## config.mk

```make
export PLATFORM = asap7
export DESIGN_NAME = alk_mdseq
export DESIGN_NICKNAME = d
export VERILOG_FILES = /design/src/rtl/alk_mdseq.sv
export SDC_FILE = /design/constraint.sdc
export NUM_CORES = 1
export LEC_CHECK = 0
export ABC_AREA = 1
export BUFFER_PORTS_ARGS = -buffer_cell BUFx2_ASAP7_75t_R
export CORE_ASPECT_RATIO = 1.5
export CORE_MARGIN = 1
export CORE_UTILIZATION = 25
export CORNER = TC
export CTS_CLUSTER_SIZE = 8
export DETAILED_ROUTE_END_ITERATION = 12
export RECOVER_POWER = 25
export SKIP_CTS_REPAIR_TIMING = 1
export SYNTH_ARGS = -nofsm -noshare
export SYNTH_HDL_FRONTEND = slang
export SYNTH_SLANG_ARGS = --single-unit
export TNS_END_PERCENT = 30
```

## constraint.sdc

```tcl
# times in ps, capacitances in fF
create_clock -name qdclk_l -period 243 [get_ports qdclk_l]
set_input_delay 24.3 -clock qdclk_l [delete_from_list [all_inputs] [get_ports qdclk_l]]
set_output_delay 24.3 -clock qdclk_l [all_outputs]
set_load 1 [all_outputs]
```

## src/rtl/alk_mdseq.sv

```systemverilog
// Multiply/divide sequencer for the ALK datapath: SETUP, N iterate steps, optional
// divide fixup, then a one-cycle done pulse. All outputs are registered.
module alk_mdseq #(
  parameter logic [9:0] ALPCTL_NOP   = 10'h000,
  parameter logic [9:0] ALPCTL_SETUP = 10'h080,
  parameter logic [9:0] ALPCTL_MUL   = 10'h0C0,
  parameter logic [9:0] ALPCTL_DIV   = 10'h0D0,
  parameter logic [9:0] ALPCTL_REM   = 10'h0E0,
  parameter logic [9:0] ALPCTL_FIX   = 10'h0F0,
  parameter logic [5:0] ROT_STEP     = 6'b001000,
  parameter logic [5:0] ROT_FIX      = 6'b000001
) (
  input  logic       qdclk_l,
  input  logic       reset_h,
  input  logic       start_h,
  input  logic [1:0] op_h,
  input  logic [1:0] size_h,
  input  logic       hold_h,
  input  logic       abort_h,
  input  logic       c31_h,
  output logic [9:0] alpctl_h,
  output logic [5:0] rot_h,
  output logic [1:0] dsize_h,
  output logic       busy_h,
  output logic       done_h,
  output logic       err_h,
  output logic [5:0] step_h
);

  typedef enum logic [2:0] {
    S_IDLE, S_SETUP, S_ITER, S_FIX, S_DONE
  } state_t;

  state_t     state_q, state_d;
  logic [1:0] op_q, op_d;
  logic [1:0] dsize_q, dsize_d;
  logic [5:0] step_q, step_d;
  logic [9:0] alp_q, alp_d;
  logic [5:0] rot_q, rot_d;
  logic       busy_q, busy_d;
  logic       done_q, done_d;
  logic       err_q, err_d;

  always_comb begin
    state_d = state_q;
    op_d    = op_q;
    dsize_d = dsize_q;
    step_d  = step_q;
    err_d   = 1'b0;

    case (state_q)
      S_IDLE: begin
        if (start_h) begin
          if (op_h == 2'b11) begin
            err_d = 1'b1;
          end else begin
            op_d    = op_h;
            dsize_d = size_h;
            case (size_h)
              2'b00:   step_d = 6'd8;
              2'b01:   step_d = 6'd16;
              default: step_d = 6'd32;
            endcase
            state_d = S_SETUP;
          end
        end
      end
      S_SETUP, S_ITER, S_FIX: begin
        // Abort wins over hold so a stalled datapath can still be cancelled.
        if (abort_h) begin
          state_d = S_IDLE;
          step_d  = 6'd0;
          err_d   = 1'b1;
        end else if (!hold_h) begin
          if (state_q == S_SETUP) begin
            state_d = S_ITER;
          end else if (state_q == S_FIX) begin
            state_d = S_DONE;
          end else begin
            if (step_q != 6'd0) step_d = step_q - 6'd1;
            if (step_q <= 6'd1) begin
              // Divide needs a restore step when the final carry is clear.
              if (op_q == 2'b00 || c31_h) state_d = S_DONE;
              else                        state_d = S_FIX;
            end
          end
        end
      end
      S_DONE:  state_d = S_IDLE;
      default: state_d = S_IDLE;
    endcase

    // Outputs follow the state being entered, so a held state re-drives its command.
    alp_d  = ALPCTL_NOP;
    rot_d  = 6'd0;
    busy_d = 1'b0;
    done_d = 1'b0;
    case (state_d)
      S_SETUP: begin
        alp_d  = ALPCTL_SETUP;
        rot_d  = ROT_STEP;
        busy_d = 1'b1;
      end
      S_ITER: begin
        case (op_d)
          2'b01:   alp_d = ALPCTL_DIV;
          2'b10:   alp_d = ALPCTL_REM;
          default: alp_d = ALPCTL_MUL;
        endcase
        rot_d  = ROT_STEP;
        busy_d = 1'b1;
      end
      S_FIX: begin
        alp_d  = ALPCTL_FIX;
        rot_d  = ROT_FIX;
        busy_d = 1'b1;
      end
      S_DONE:  done_d = 1'b1;
      default: ;
    endcase
  end

  always_ff @(posedge qdclk_l) begin
    if (reset_h) begin
      state_q <= S_IDLE;
      op_q    <= 2'b00;
      dsize_q <= 2'b00;
      step_q  <= 6'd0;
      alp_q   <= ALPCTL_NOP;
      rot_q   <= 6'd0;
      busy_q  <= 1'b0;
      done_q  <= 1'b0;
      err_q   <= 1'b0;
    end else begin
      state_q <= state_d;
      op_q    <= op_d;
      dsize_q <= dsize_d;
      step_q  <= step_d;
      alp_q   <= alp_d;
      rot_q   <= rot_d;
      busy_q  <= busy_d;
      done_q  <= done_d;
      err_q   <= err_d;
    end
  end

  assign alpctl_h = alp_q;
  assign rot_h    = rot_q;
  assign dsize_h  = dsize_q;
  assign busy_h   = busy_q;
  assign done_h   = done_q;
  assign err_h    = err_q;
  assign step_h   = step_q;

endmodule

```

==> reports/results.ini, run 1 <==
[detailed_routing]
totalWireLength_um=392
wl_m4_um=22
drc_errors=0
viasPerCell=4.74
drt_iter0_drc=8
wl_m2_um=138
wl_m3_um=214
antenna_left=0
dr.pass1.iters=2
wl_per_cell_um=1.28
vias=1451

[cts]
clkSlewWorstSetupHoldPaths_ps=24
clk_latency_ps=53
cts_buffers=3
cts_root_buf=BUFx4
cts.path.max_buffers=2
htreeDepth=1
cts_tree=built
clock_sinks=21

[floorplanning]
io_pins=37
die-area_um2=120
fp-row-count=40
fp.dieW_um=9.29
start_util=0.255
die_h_um=12.9
coreArea_um2=78.1

[layout]
final.fill_count=392
antenna_cells=0
layout_commonest_cell=INVx1
regArea_um2=6.15
layout.cells.non_filler=306
fin_nets=237
mostFrequentLayoutCells=30 x INVx1, 29 x BUFx2, 23 x NAND2x1
multi_input_area_um2=11.4
utilization=0.342
synthToLayoutAreaGrowth_pct=34.0
drive_above_1_share=0.403

[global_route]
overflow=0
first_global_vias=1458
grt_max_degree=13
grt_pass1_wl_um=636
track_usage=0.0422

[worst_setup_path]
r2r_end=rot_h[0]
critPathLaunchType=register
cp-end-kind=register
r2r_slack_ps=4
rr_worst_depth=8
worstPathRequired_ps=288
crit_type=reg2reg
timing.rr.start=state_q[0]
cp.arrival_ps=284
crit_fanout=4

[timing]
worst_pin_slew_ps=59.3
finalSetupViolations=0
hold_viol=0
slew_headroom=0.815
min_period_over_period=0.985
fmax_ghz=4.18
clock_skew_ps=2.68
fin_crit_ps=239
rsz0062_at_grt=true
slew_violations=0

[placed_design]
dp.cells=298
gp_congestion=0.508
dp_hpwl_um=340
io_buffers=26

[run]
maxCapViolCount=0

[logic_synthesis]
ys_types=28
synth_top_flop_cell=DFFHQNx1
synth_warnings=1
ys_seq_area_frac=0.307
syn-instance-count=175
syn_area_per_cell_um2=0.114
async_flop_share=0
ys_ff_latch=21
synthesis.area_um2=19.9

[power]
powerDensity_mw_per_mm2=10500
max-vdd-ir-drop_v=0.00238
power_leakage_nw=23.3

[outcome]
status=completed

[min_path]
hold_path.class=in2reg
whs_path_depth=3
min_to=step_h[2]
min-delay-start=reset_h

-- cells in the mapped netlist, drive strengths merged (2+ instances only) --
| master | number | area share |
|---|---|---|
| INV | 36 | 0.085 |
| NAND2 | 26 | 0.12 |
| DFFHQN | 21 | 0.31 |
| AOI21 | 15 | 0.088 |
| NOR2 | 14 | 0.067 |
| BUF | 13 | 0.052 |
| OAI21 | 12 | 0.070 |
| OA21 | 9 | 0.046 |
| AND2 | 6 | 0.026 |
| AND3 | 5 | 0.022 |
| AND4 | 4 | 0.021 |
| NAND3 | 3 | 0.024 |
| OAI22 | 2 | 0.015 |
| OR2 | 2 | 0.010 |
| XOR2 | 2 | 0.016 |
-- cells by family (layout without fill, tap and decap cells) --
group           count (synthesis)  in the layout  share of synthesized area
compound gates                 41             41                      0.238
xor+xnor                        2              2                     0.0161
buf+inv                        49             91                      0.137
flops                          21             21                      0.307
other cells                     1             10                    0.00220
simple gates                   61             61                      0.299
-- worst max-delay path, stage by stage (launching register included) --
cell	delay [ps]
DFFHQNx1	71
NAND2x2	27
NAND2x2	16
NOR2x2	21
BUFx6f	21
OA21x2	22
OAI21x1	13
NOR2x1	17
AND2x2	23
-- worst max-delay path by stage --
stage	start	endpoint	slack [ps]
final	state_q[0]	rot_h[0]	4
after global routing	state_q[0]	rot_h[0]	-5
after CTS	state_q[0]	step_h[0]	-7
after detailed placement	state_q[0]	step_h[4]	-7
after global placement	state_q[0]	step_h[4]	-6
after floorplan	state_q[1]	rot_h[0]	-4
-- power breakdown --
part	switching (W)	total, W	internal, W
Combinational	0.0000517	0.0000944	0.0000427
Sequential	0.00000479	0.000114	0.000109
Clock	0.0000329	0.0000725	0.0000396
Total	0.0000893	0.000281	0.000191
-- through the flow --
step           hold slack [ps]  setup slack [ps]  total power (W)  instance area, um^2  setup TNS, ps
2_1_floorplan             35.1             -4.01         0.000186                 20.4          -5.55
3_3_place_gp              52.3             -6.08         0.000207                 25.5          -37.9
3_5_place_dp              52.6             -7.44         0.000207                 25.5          -47.5
4_1_cts                  -8.27             -6.91         0.000278                 26.0          -44.5
5_1_grt                   5.81             -4.63         0.000291                 26.7          -5.20
6_report                  4.85              3.68         0.000281                 26.7              0
-- cell type report --
class                   count  area share
clock buffers               4      0.0191
well taps                  80      0.0874
tie cells                  10      0.0164
multi-input cells         104       0.427
repair buffers             51       0.156
inverters                  36      0.0639
flip-flops and latches     21       0.230
-- sequential cells by signal (all words and copies together), names as in the netlist --
signal / count
err_h: 1
op_q: 2
rot_h: 2
step_h: 6
state_q: 3
dsize_h: 2
busy_h: 1
alpctl_h: 4
-- layer usage --
layer  vias to the layer above  GRT usage  share of wire
M1                         627          -              -
M2                         751     0.0781           0.35
M3                          56     0.0931           0.55
M4                          17     0.0152          0.056
M5                           0     0.0184          0.043
M6                           0          0              0
M7                           -          0              0
(Power assumes the default switching activity.)
==> run 2: changes to the inputs <==
--- a/config.mk
+++ b/config.mk
@@ -7,12 +7,15 @@
 export LEC_CHECK = 0
 export ABC_AREA = 1
 export BUFFER_PORTS_ARGS = -buffer_cell BUFx2_ASAP7_75t_R
+export CAP_MARGIN = 15
 export CORE_ASPECT_RATIO = 1.5
 export CORE_MARGIN = 1
 export CORE_UTILIZATION = 25
 export CORNER = TC
 export CTS_CLUSTER_SIZE = 8
 export DETAILED_ROUTE_END_ITERATION = 12
+export HOLD_SLACK_MARGIN = 10.0
+export MAX_ROUTING_LAYER = M5
 export RECOVER_POWER = 25
 export SKIP_CTS_REPAIR_TIMING = 1
 export SYNTH_ARGS = -nofsm -noshare
==> reports/results.ini, run 2 (same netlist as run 1, synthesis figures left out) <==
[timing]
hold_viol=0  ; unchanged
finalSetupViolations=0  ; unchanged
min_period_over_period=0.970  ; was 0.985
fmax_ghz=4.24  ; was 4.18 GHz
slew_violations=0  ; unchanged
timing.final.ws_setup_ps=7.35  ; was 3.68 ps
slew_headroom=0.813  ; was 0.815
whs_ps=10.3  ; was 4.85 ps
rsz0062_at_grt=true  ; unchanged
clock_skew_ps=3.02  ; was 2.68 ps
fin_setup_tns_ps=0  ; unchanged
worst_pin_slew_ps=59.8  ; was 59.3 ps
fin_crit_ps=236  ; was 239 ps

[worst_setup_path]
rr_worst_depth=8  ; unchanged
timing.rr.start=state_q[0]  ; unchanged
crit_end=rot_h[0]  ; unchanged
critPathLaunchType=register  ; unchanged
critPathMostFrequentCell=NAND2x2  ; unchanged
r2r_slack_ps=7  ; was 4 ps
crit_fanout=4  ; unchanged
worstPathCellList=NAND2x2 > NAND2x2 > NOR2x2 > BUFx6f > OA21x2 > OAI21x1 > NOR2x1 > AND2x2  ; unchanged
cp-end-kind=register  ; unchanged
cp.arrival_ps=280  ; was 284 ps
worstPathRequired_ps=288  ; about the same
cpPeakStageDelay_ps=71  ; about the same
r2r_end=rot_h[0]  ; unchanged
cp.depth=8  ; unchanged
crit_type=reg2reg  ; unchanged
crit_slowest_cell=DFFHQNx1  ; unchanged
cp_num_buf_inv=1  ; unchanged
critPathLaunch=state_q[0]  ; unchanged
critPathTopFamily=simple AND/OR/NAND/NOR gates  ; unchanged

[layout]
mostFrequentLayoutCells=33 x BUFx2, 30 x INVx1, 23 x NAND2x1  ; was 30 x INVx1, 29 x BUFx2, 23 x NAND2x1
antenna_cells=0  ; unchanged
final.fill_count=404  ; was 392
largest_reg_flops=6  ; unchanged
utilization=0.345  ; was 0.342
design_area_um2=26.9  ; was 26.7 um^2
synthToLayoutAreaGrowth_pct=35.3  ; was 34.0%
layout_commonest_cell=BUFx2  ; was INVx1
drive_above_1_share=0.411  ; was 0.403
fin_nets=242  ; was 237

[detailed_routing]
vias=1450  ; was 1451
wl_per_cell_um=1.25  ; was 1.28 um
viasPerCell=4.66  ; was 4.74
antenna_left=0  ; unchanged
dr.pass1.iters=3  ; was 2
totalWireLength_um=388  ; was 392 um
drc_errors=0  ; unchanged
drt_iter0_drc=14  ; was 8

[placed_design]
gp_congestion=0.541  ; was 0.508
placed_area_um2=25.5  ; unchanged
dp_hpwl_um=344  ; was 340 um
place_ws_ps=-7.80  ; was -7.44 ps
io_buffers=26  ; unchanged

[run]
maxCapViolCount=0  ; unchanged

[cts]
cts.path.max_buffers=2  ; unchanged
cts_buffers=3  ; unchanged
clock_sinks=21  ; unchanged
htreeDepth=1  ; unchanged
cts_tree=built  ; unchanged
cts_root_buf=BUFx4  ; unchanged
clkSlewWorstSetupHoldPaths_ps=25  ; was 24 ps
clk_latency_ps=53  ; about the same

[floorplanning]
die_h_um=12.9  ; unchanged
io_pins=37  ; unchanged
coreArea_um2=78.1  ; unchanged
fp.dieW_um=9.29  ; unchanged
fp-row-count=40  ; unchanged
start_util=0.255  ; unchanged
die-area_um2=120  ; unchanged

[global_route]
overflow=0  ; unchanged
grt_pass1_wl_um=628  ; was 636 um
first_global_vias=1422  ; was 1458
track_usage=0.0543  ; was 0.0422
grt_max_degree=13  ; unchanged

[min_path]
hold_path.class=in2reg  ; unchanged
whs_path_depth=3  ; unchanged

[power]
powerDensity_mw_per_mm2=10400  ; was 10500 mW/mm^2
power_leakage_nw=23.7  ; was 23.3 nW
max-vdd-ir-drop_v=0.00214  ; was 0.00238 V

[outcome]
status=completed  ; unchanged

==> run 2: worst register-to-register path, delay by kind of cell (launching register included) <==
family / cells / stage delay (ps)
compound gates: 2 / 36
flops: 1 / 71
simple gates: 5 / 101
buf+inv: 1 / 21
==> run 2: metrics by stage <==
stage                     cells  power [W]
final                       311   0.000280
after global routing        311   0.000290
after CTS                   302   0.000278
after detailed placement    298   0.000208
after global placement      298   0.000207
after floorplan             184   0.000186
==> run 2: cell type report <==
class,count,area [um^2],share of cell area
Multi-Input combinational cell,104,11.3,0.418
Sequential cell,21,6.15,0.228
Timing Repair Buffer,56,4.53,0.168
Tap cell,80,2.33,0.0866
Inverter,36,1.71,0.0633
Clock buffer,4,0.510,0.0189
Tie cell,10,0.437,0.0162
==> run 2: worst min path at each step <==
stage | startpoint | to | slack, ps
global route | size_h[1] | dsize_h[1] | 10
CTS | reset_h | step_h[3] | -8
floorplan | size_h[0] | dsize_h[0] | 35
finish | size_h[1] | dsize_h[1] | 10
global placement | reset_h | step_h[3] | 52
detailed placement | reset_h | step_h[2] | 53
==> run 2: metal layers <==
metal  vias up  global-route usage  wire length, um
M7           -                   -                0
M6           0                   -                0
M5           0              0.0180               17
M4          18              0.0125               18
M3          58              0.0944              211
M2         736              0.0759              140
M1         638                   -                -
==> run 2: power breakdown <==
group          switching (W)  internal [W]
registers         0.00000434      0.000109
clock network      0.0000329     0.0000396
logic              0.0000515     0.0000429
total              0.0000887      0.000192
==> run 3: changes to the inputs <==
--- a/config.mk
+++ b/config.mk
@@ -15,7 +15,6 @@
 export CTS_CLUSTER_SIZE = 8
 export DETAILED_ROUTE_END_ITERATION = 12
 export HOLD_SLACK_MARGIN = 10.0
-export MAX_ROUTING_LAYER = M5
 export RECOVER_POWER = 25
 export SKIP_CTS_REPAIR_TIMING = 1
 export SYNTH_ARGS = -nofsm -noshare
==> reports/results.ini, run 3 (same netlist as run 1, synthesis figures left out) <==
[global_route]
use_m3=0.0931  ; was 0.0944
use_m4=0.0152  ; was 0.0125
first_global_vias=1458  ; was 1422
track_usage=0.0422  ; was 0.0543
use_m2=0.0781  ; was 0.0759
grt_max_degree=13  ; unchanged
overflow=0  ; unchanged
top_usage_layer=M3  ; unchanged
grt_pass1_wl_um=636  ; was 628 um

[timing]
rsz0062_at_grt=true  ; unchanged
fmax_ghz=4.18  ; was 4.24 GHz
slew_headroom=0.814  ; was 0.813
whs_ps=10.4  ; was 10.3 ps
slew_violations=0  ; unchanged
hold_viol=0  ; unchanged
finalSetupViolations=0  ; unchanged
worst_pin_slew_ps=59.4  ; was 59.8 ps
clock_skew_ps=2.68  ; was 3.02 ps
timing.final.ws_setup_ps=3.69  ; was 7.35 ps
min_period_over_period=0.985  ; was 0.970
fin_setup_tns_ps=0  ; unchanged
fin_crit_ps=239  ; was 236 ps

[worst_setup_path]
crit_fanout=4  ; unchanged
cp.arrival_ps=284  ; was 280 ps
critPathLaunchType=register  ; unchanged
critPathLaunch=state_q[0]  ; unchanged
cp-end-kind=register  ; unchanged
worstPathRequired_ps=288  ; about the same
timing.rr.start=state_q[0]  ; unchanged
crit_type=reg2reg  ; unchanged
r2r_slack_ps=4  ; was 7 ps

[detailed_routing]
dr.pass1.iters=2  ; was 3
totalWireLength_um=394  ; was 388 um
viasPerCell=4.71  ; was 4.66
vias=1461  ; was 1450
antenna_left=0  ; unchanged
drc_errors=0  ; unchanged
drt_iter0_drc=10  ; was 14
wl_per_cell_um=1.27  ; was 1.25 um

[cts]
cts_tree=built  ; unchanged
cts.path.max_buffers=2  ; unchanged
htreeDepth=1  ; unchanged
clock_sinks=21  ; unchanged
cts_root_buf=BUFx4  ; unchanged
clkSlewWorstSetupHoldPaths_ps=24  ; was 25 ps
cts_buffers=3  ; unchanged
clk_latency_ps=53  ; about the same

[placed_design]
io_buffers=26  ; unchanged
dp_hpwl_um=340  ; was 344 um
gp_congestion=0.508  ; was 0.541
place_ws_ps=-7.44  ; was -7.80 ps
placed_area_um2=25.5  ; unchanged

[floorplanning]
die_h_um=12.9  ; unchanged
die-area_um2=120  ; unchanged
fp-row-count=40  ; unchanged
io_pins=37  ; unchanged
fp.dieW_um=9.29  ; unchanged
coreArea_um2=78.1  ; unchanged
start_util=0.255  ; unchanged

[layout]
mostFrequentLayoutCells=33 x BUFx2, 30 x INVx1, 23 x NAND2x1  ; unchanged
design_area_um2=27.0  ; was 26.9 um^2
largest_reg_flops=6  ; unchanged
regArea_um2=6.15  ; unchanged
fin_nets=241  ; was 242
multi_input_area_um2=11.4  ; was 11.3 um^2
drive_above_1_share=0.413  ; was 0.411
synthToLayoutAreaGrowth_pct=35.5  ; was 35.3%
final.fill_count=395  ; was 404
antenna_cells=0  ; unchanged
layout_commonest_cell=BUFx2  ; unchanged

[power]
powerDensity_mw_per_mm2=10400  ; about the same
power_leakage_nw=23.6  ; was 23.7 nW
max-vdd-ir-drop_v=0.00238  ; was 0.00214 V

[outcome]
status=completed  ; unchanged

[min_path]
hold_path.class=in2reg  ; unchanged
min-delay-start=size_h[1]  ; unchanged

[run]
maxCapViolCount=0  ; unchanged

## run 3: worst max-delay path, stage by stage (launching register included)
cell,delay (ps)
DFFHQNx1,71
NAND2x2,27
NAND2x2,16
NOR2x2,21
BUFx6f,21
OA21x2,22
OAI21x1,13
NOR2x1,17
AND2x2,23
## run 3: path summary, 6_finish.rpt
path	to	depth (start not counted)
setup / recovery	rot_h[0]	8
hold / removal	dsize_h[1]	3
setup reg to reg	rot_h[0]	8
hold reg to reg	err_h	1
## run 3: metal layers
layer | routed length (um) | up-vias
M3 | 217 | 58
M7 | 0 | -
M5 | 17 | 0
M2 | 136 | 751
M6 | 0 | 0
M1 | - | 635
M4 | 22 | 17
## run 3: cell type report
class,instances,area share
multi-input cells,104,0.422
inverters,36,0.0632
repair buffers,55,0.165
clock buffers,4,0.0189
well taps,80,0.0864
tie cells,10,0.0162
flip-flops and latches,21,0.228
## run 3: power by group
part | total (W) | switching, W | internal, W
clock | 0.0000725 | 0.0000329 | 0.0000396
combinational | 0.0000956 | 0.0000519 | 0.0000436
sequential | 0.000114 | 0.00000483 | 0.000109
total | 0.000282 | 0.0000896 | 0.000192
## run 3: per-stage QoR
stage                     power (W)  instances  utilization
after CTS                  0.000278        302        0.332
after detailed placement   0.000207        298        0.326
after global routing       0.000293        310        0.345
after floorplan            0.000186        184            -
final                      0.000282        310        0.345
after global placement     0.000207        298        0.326
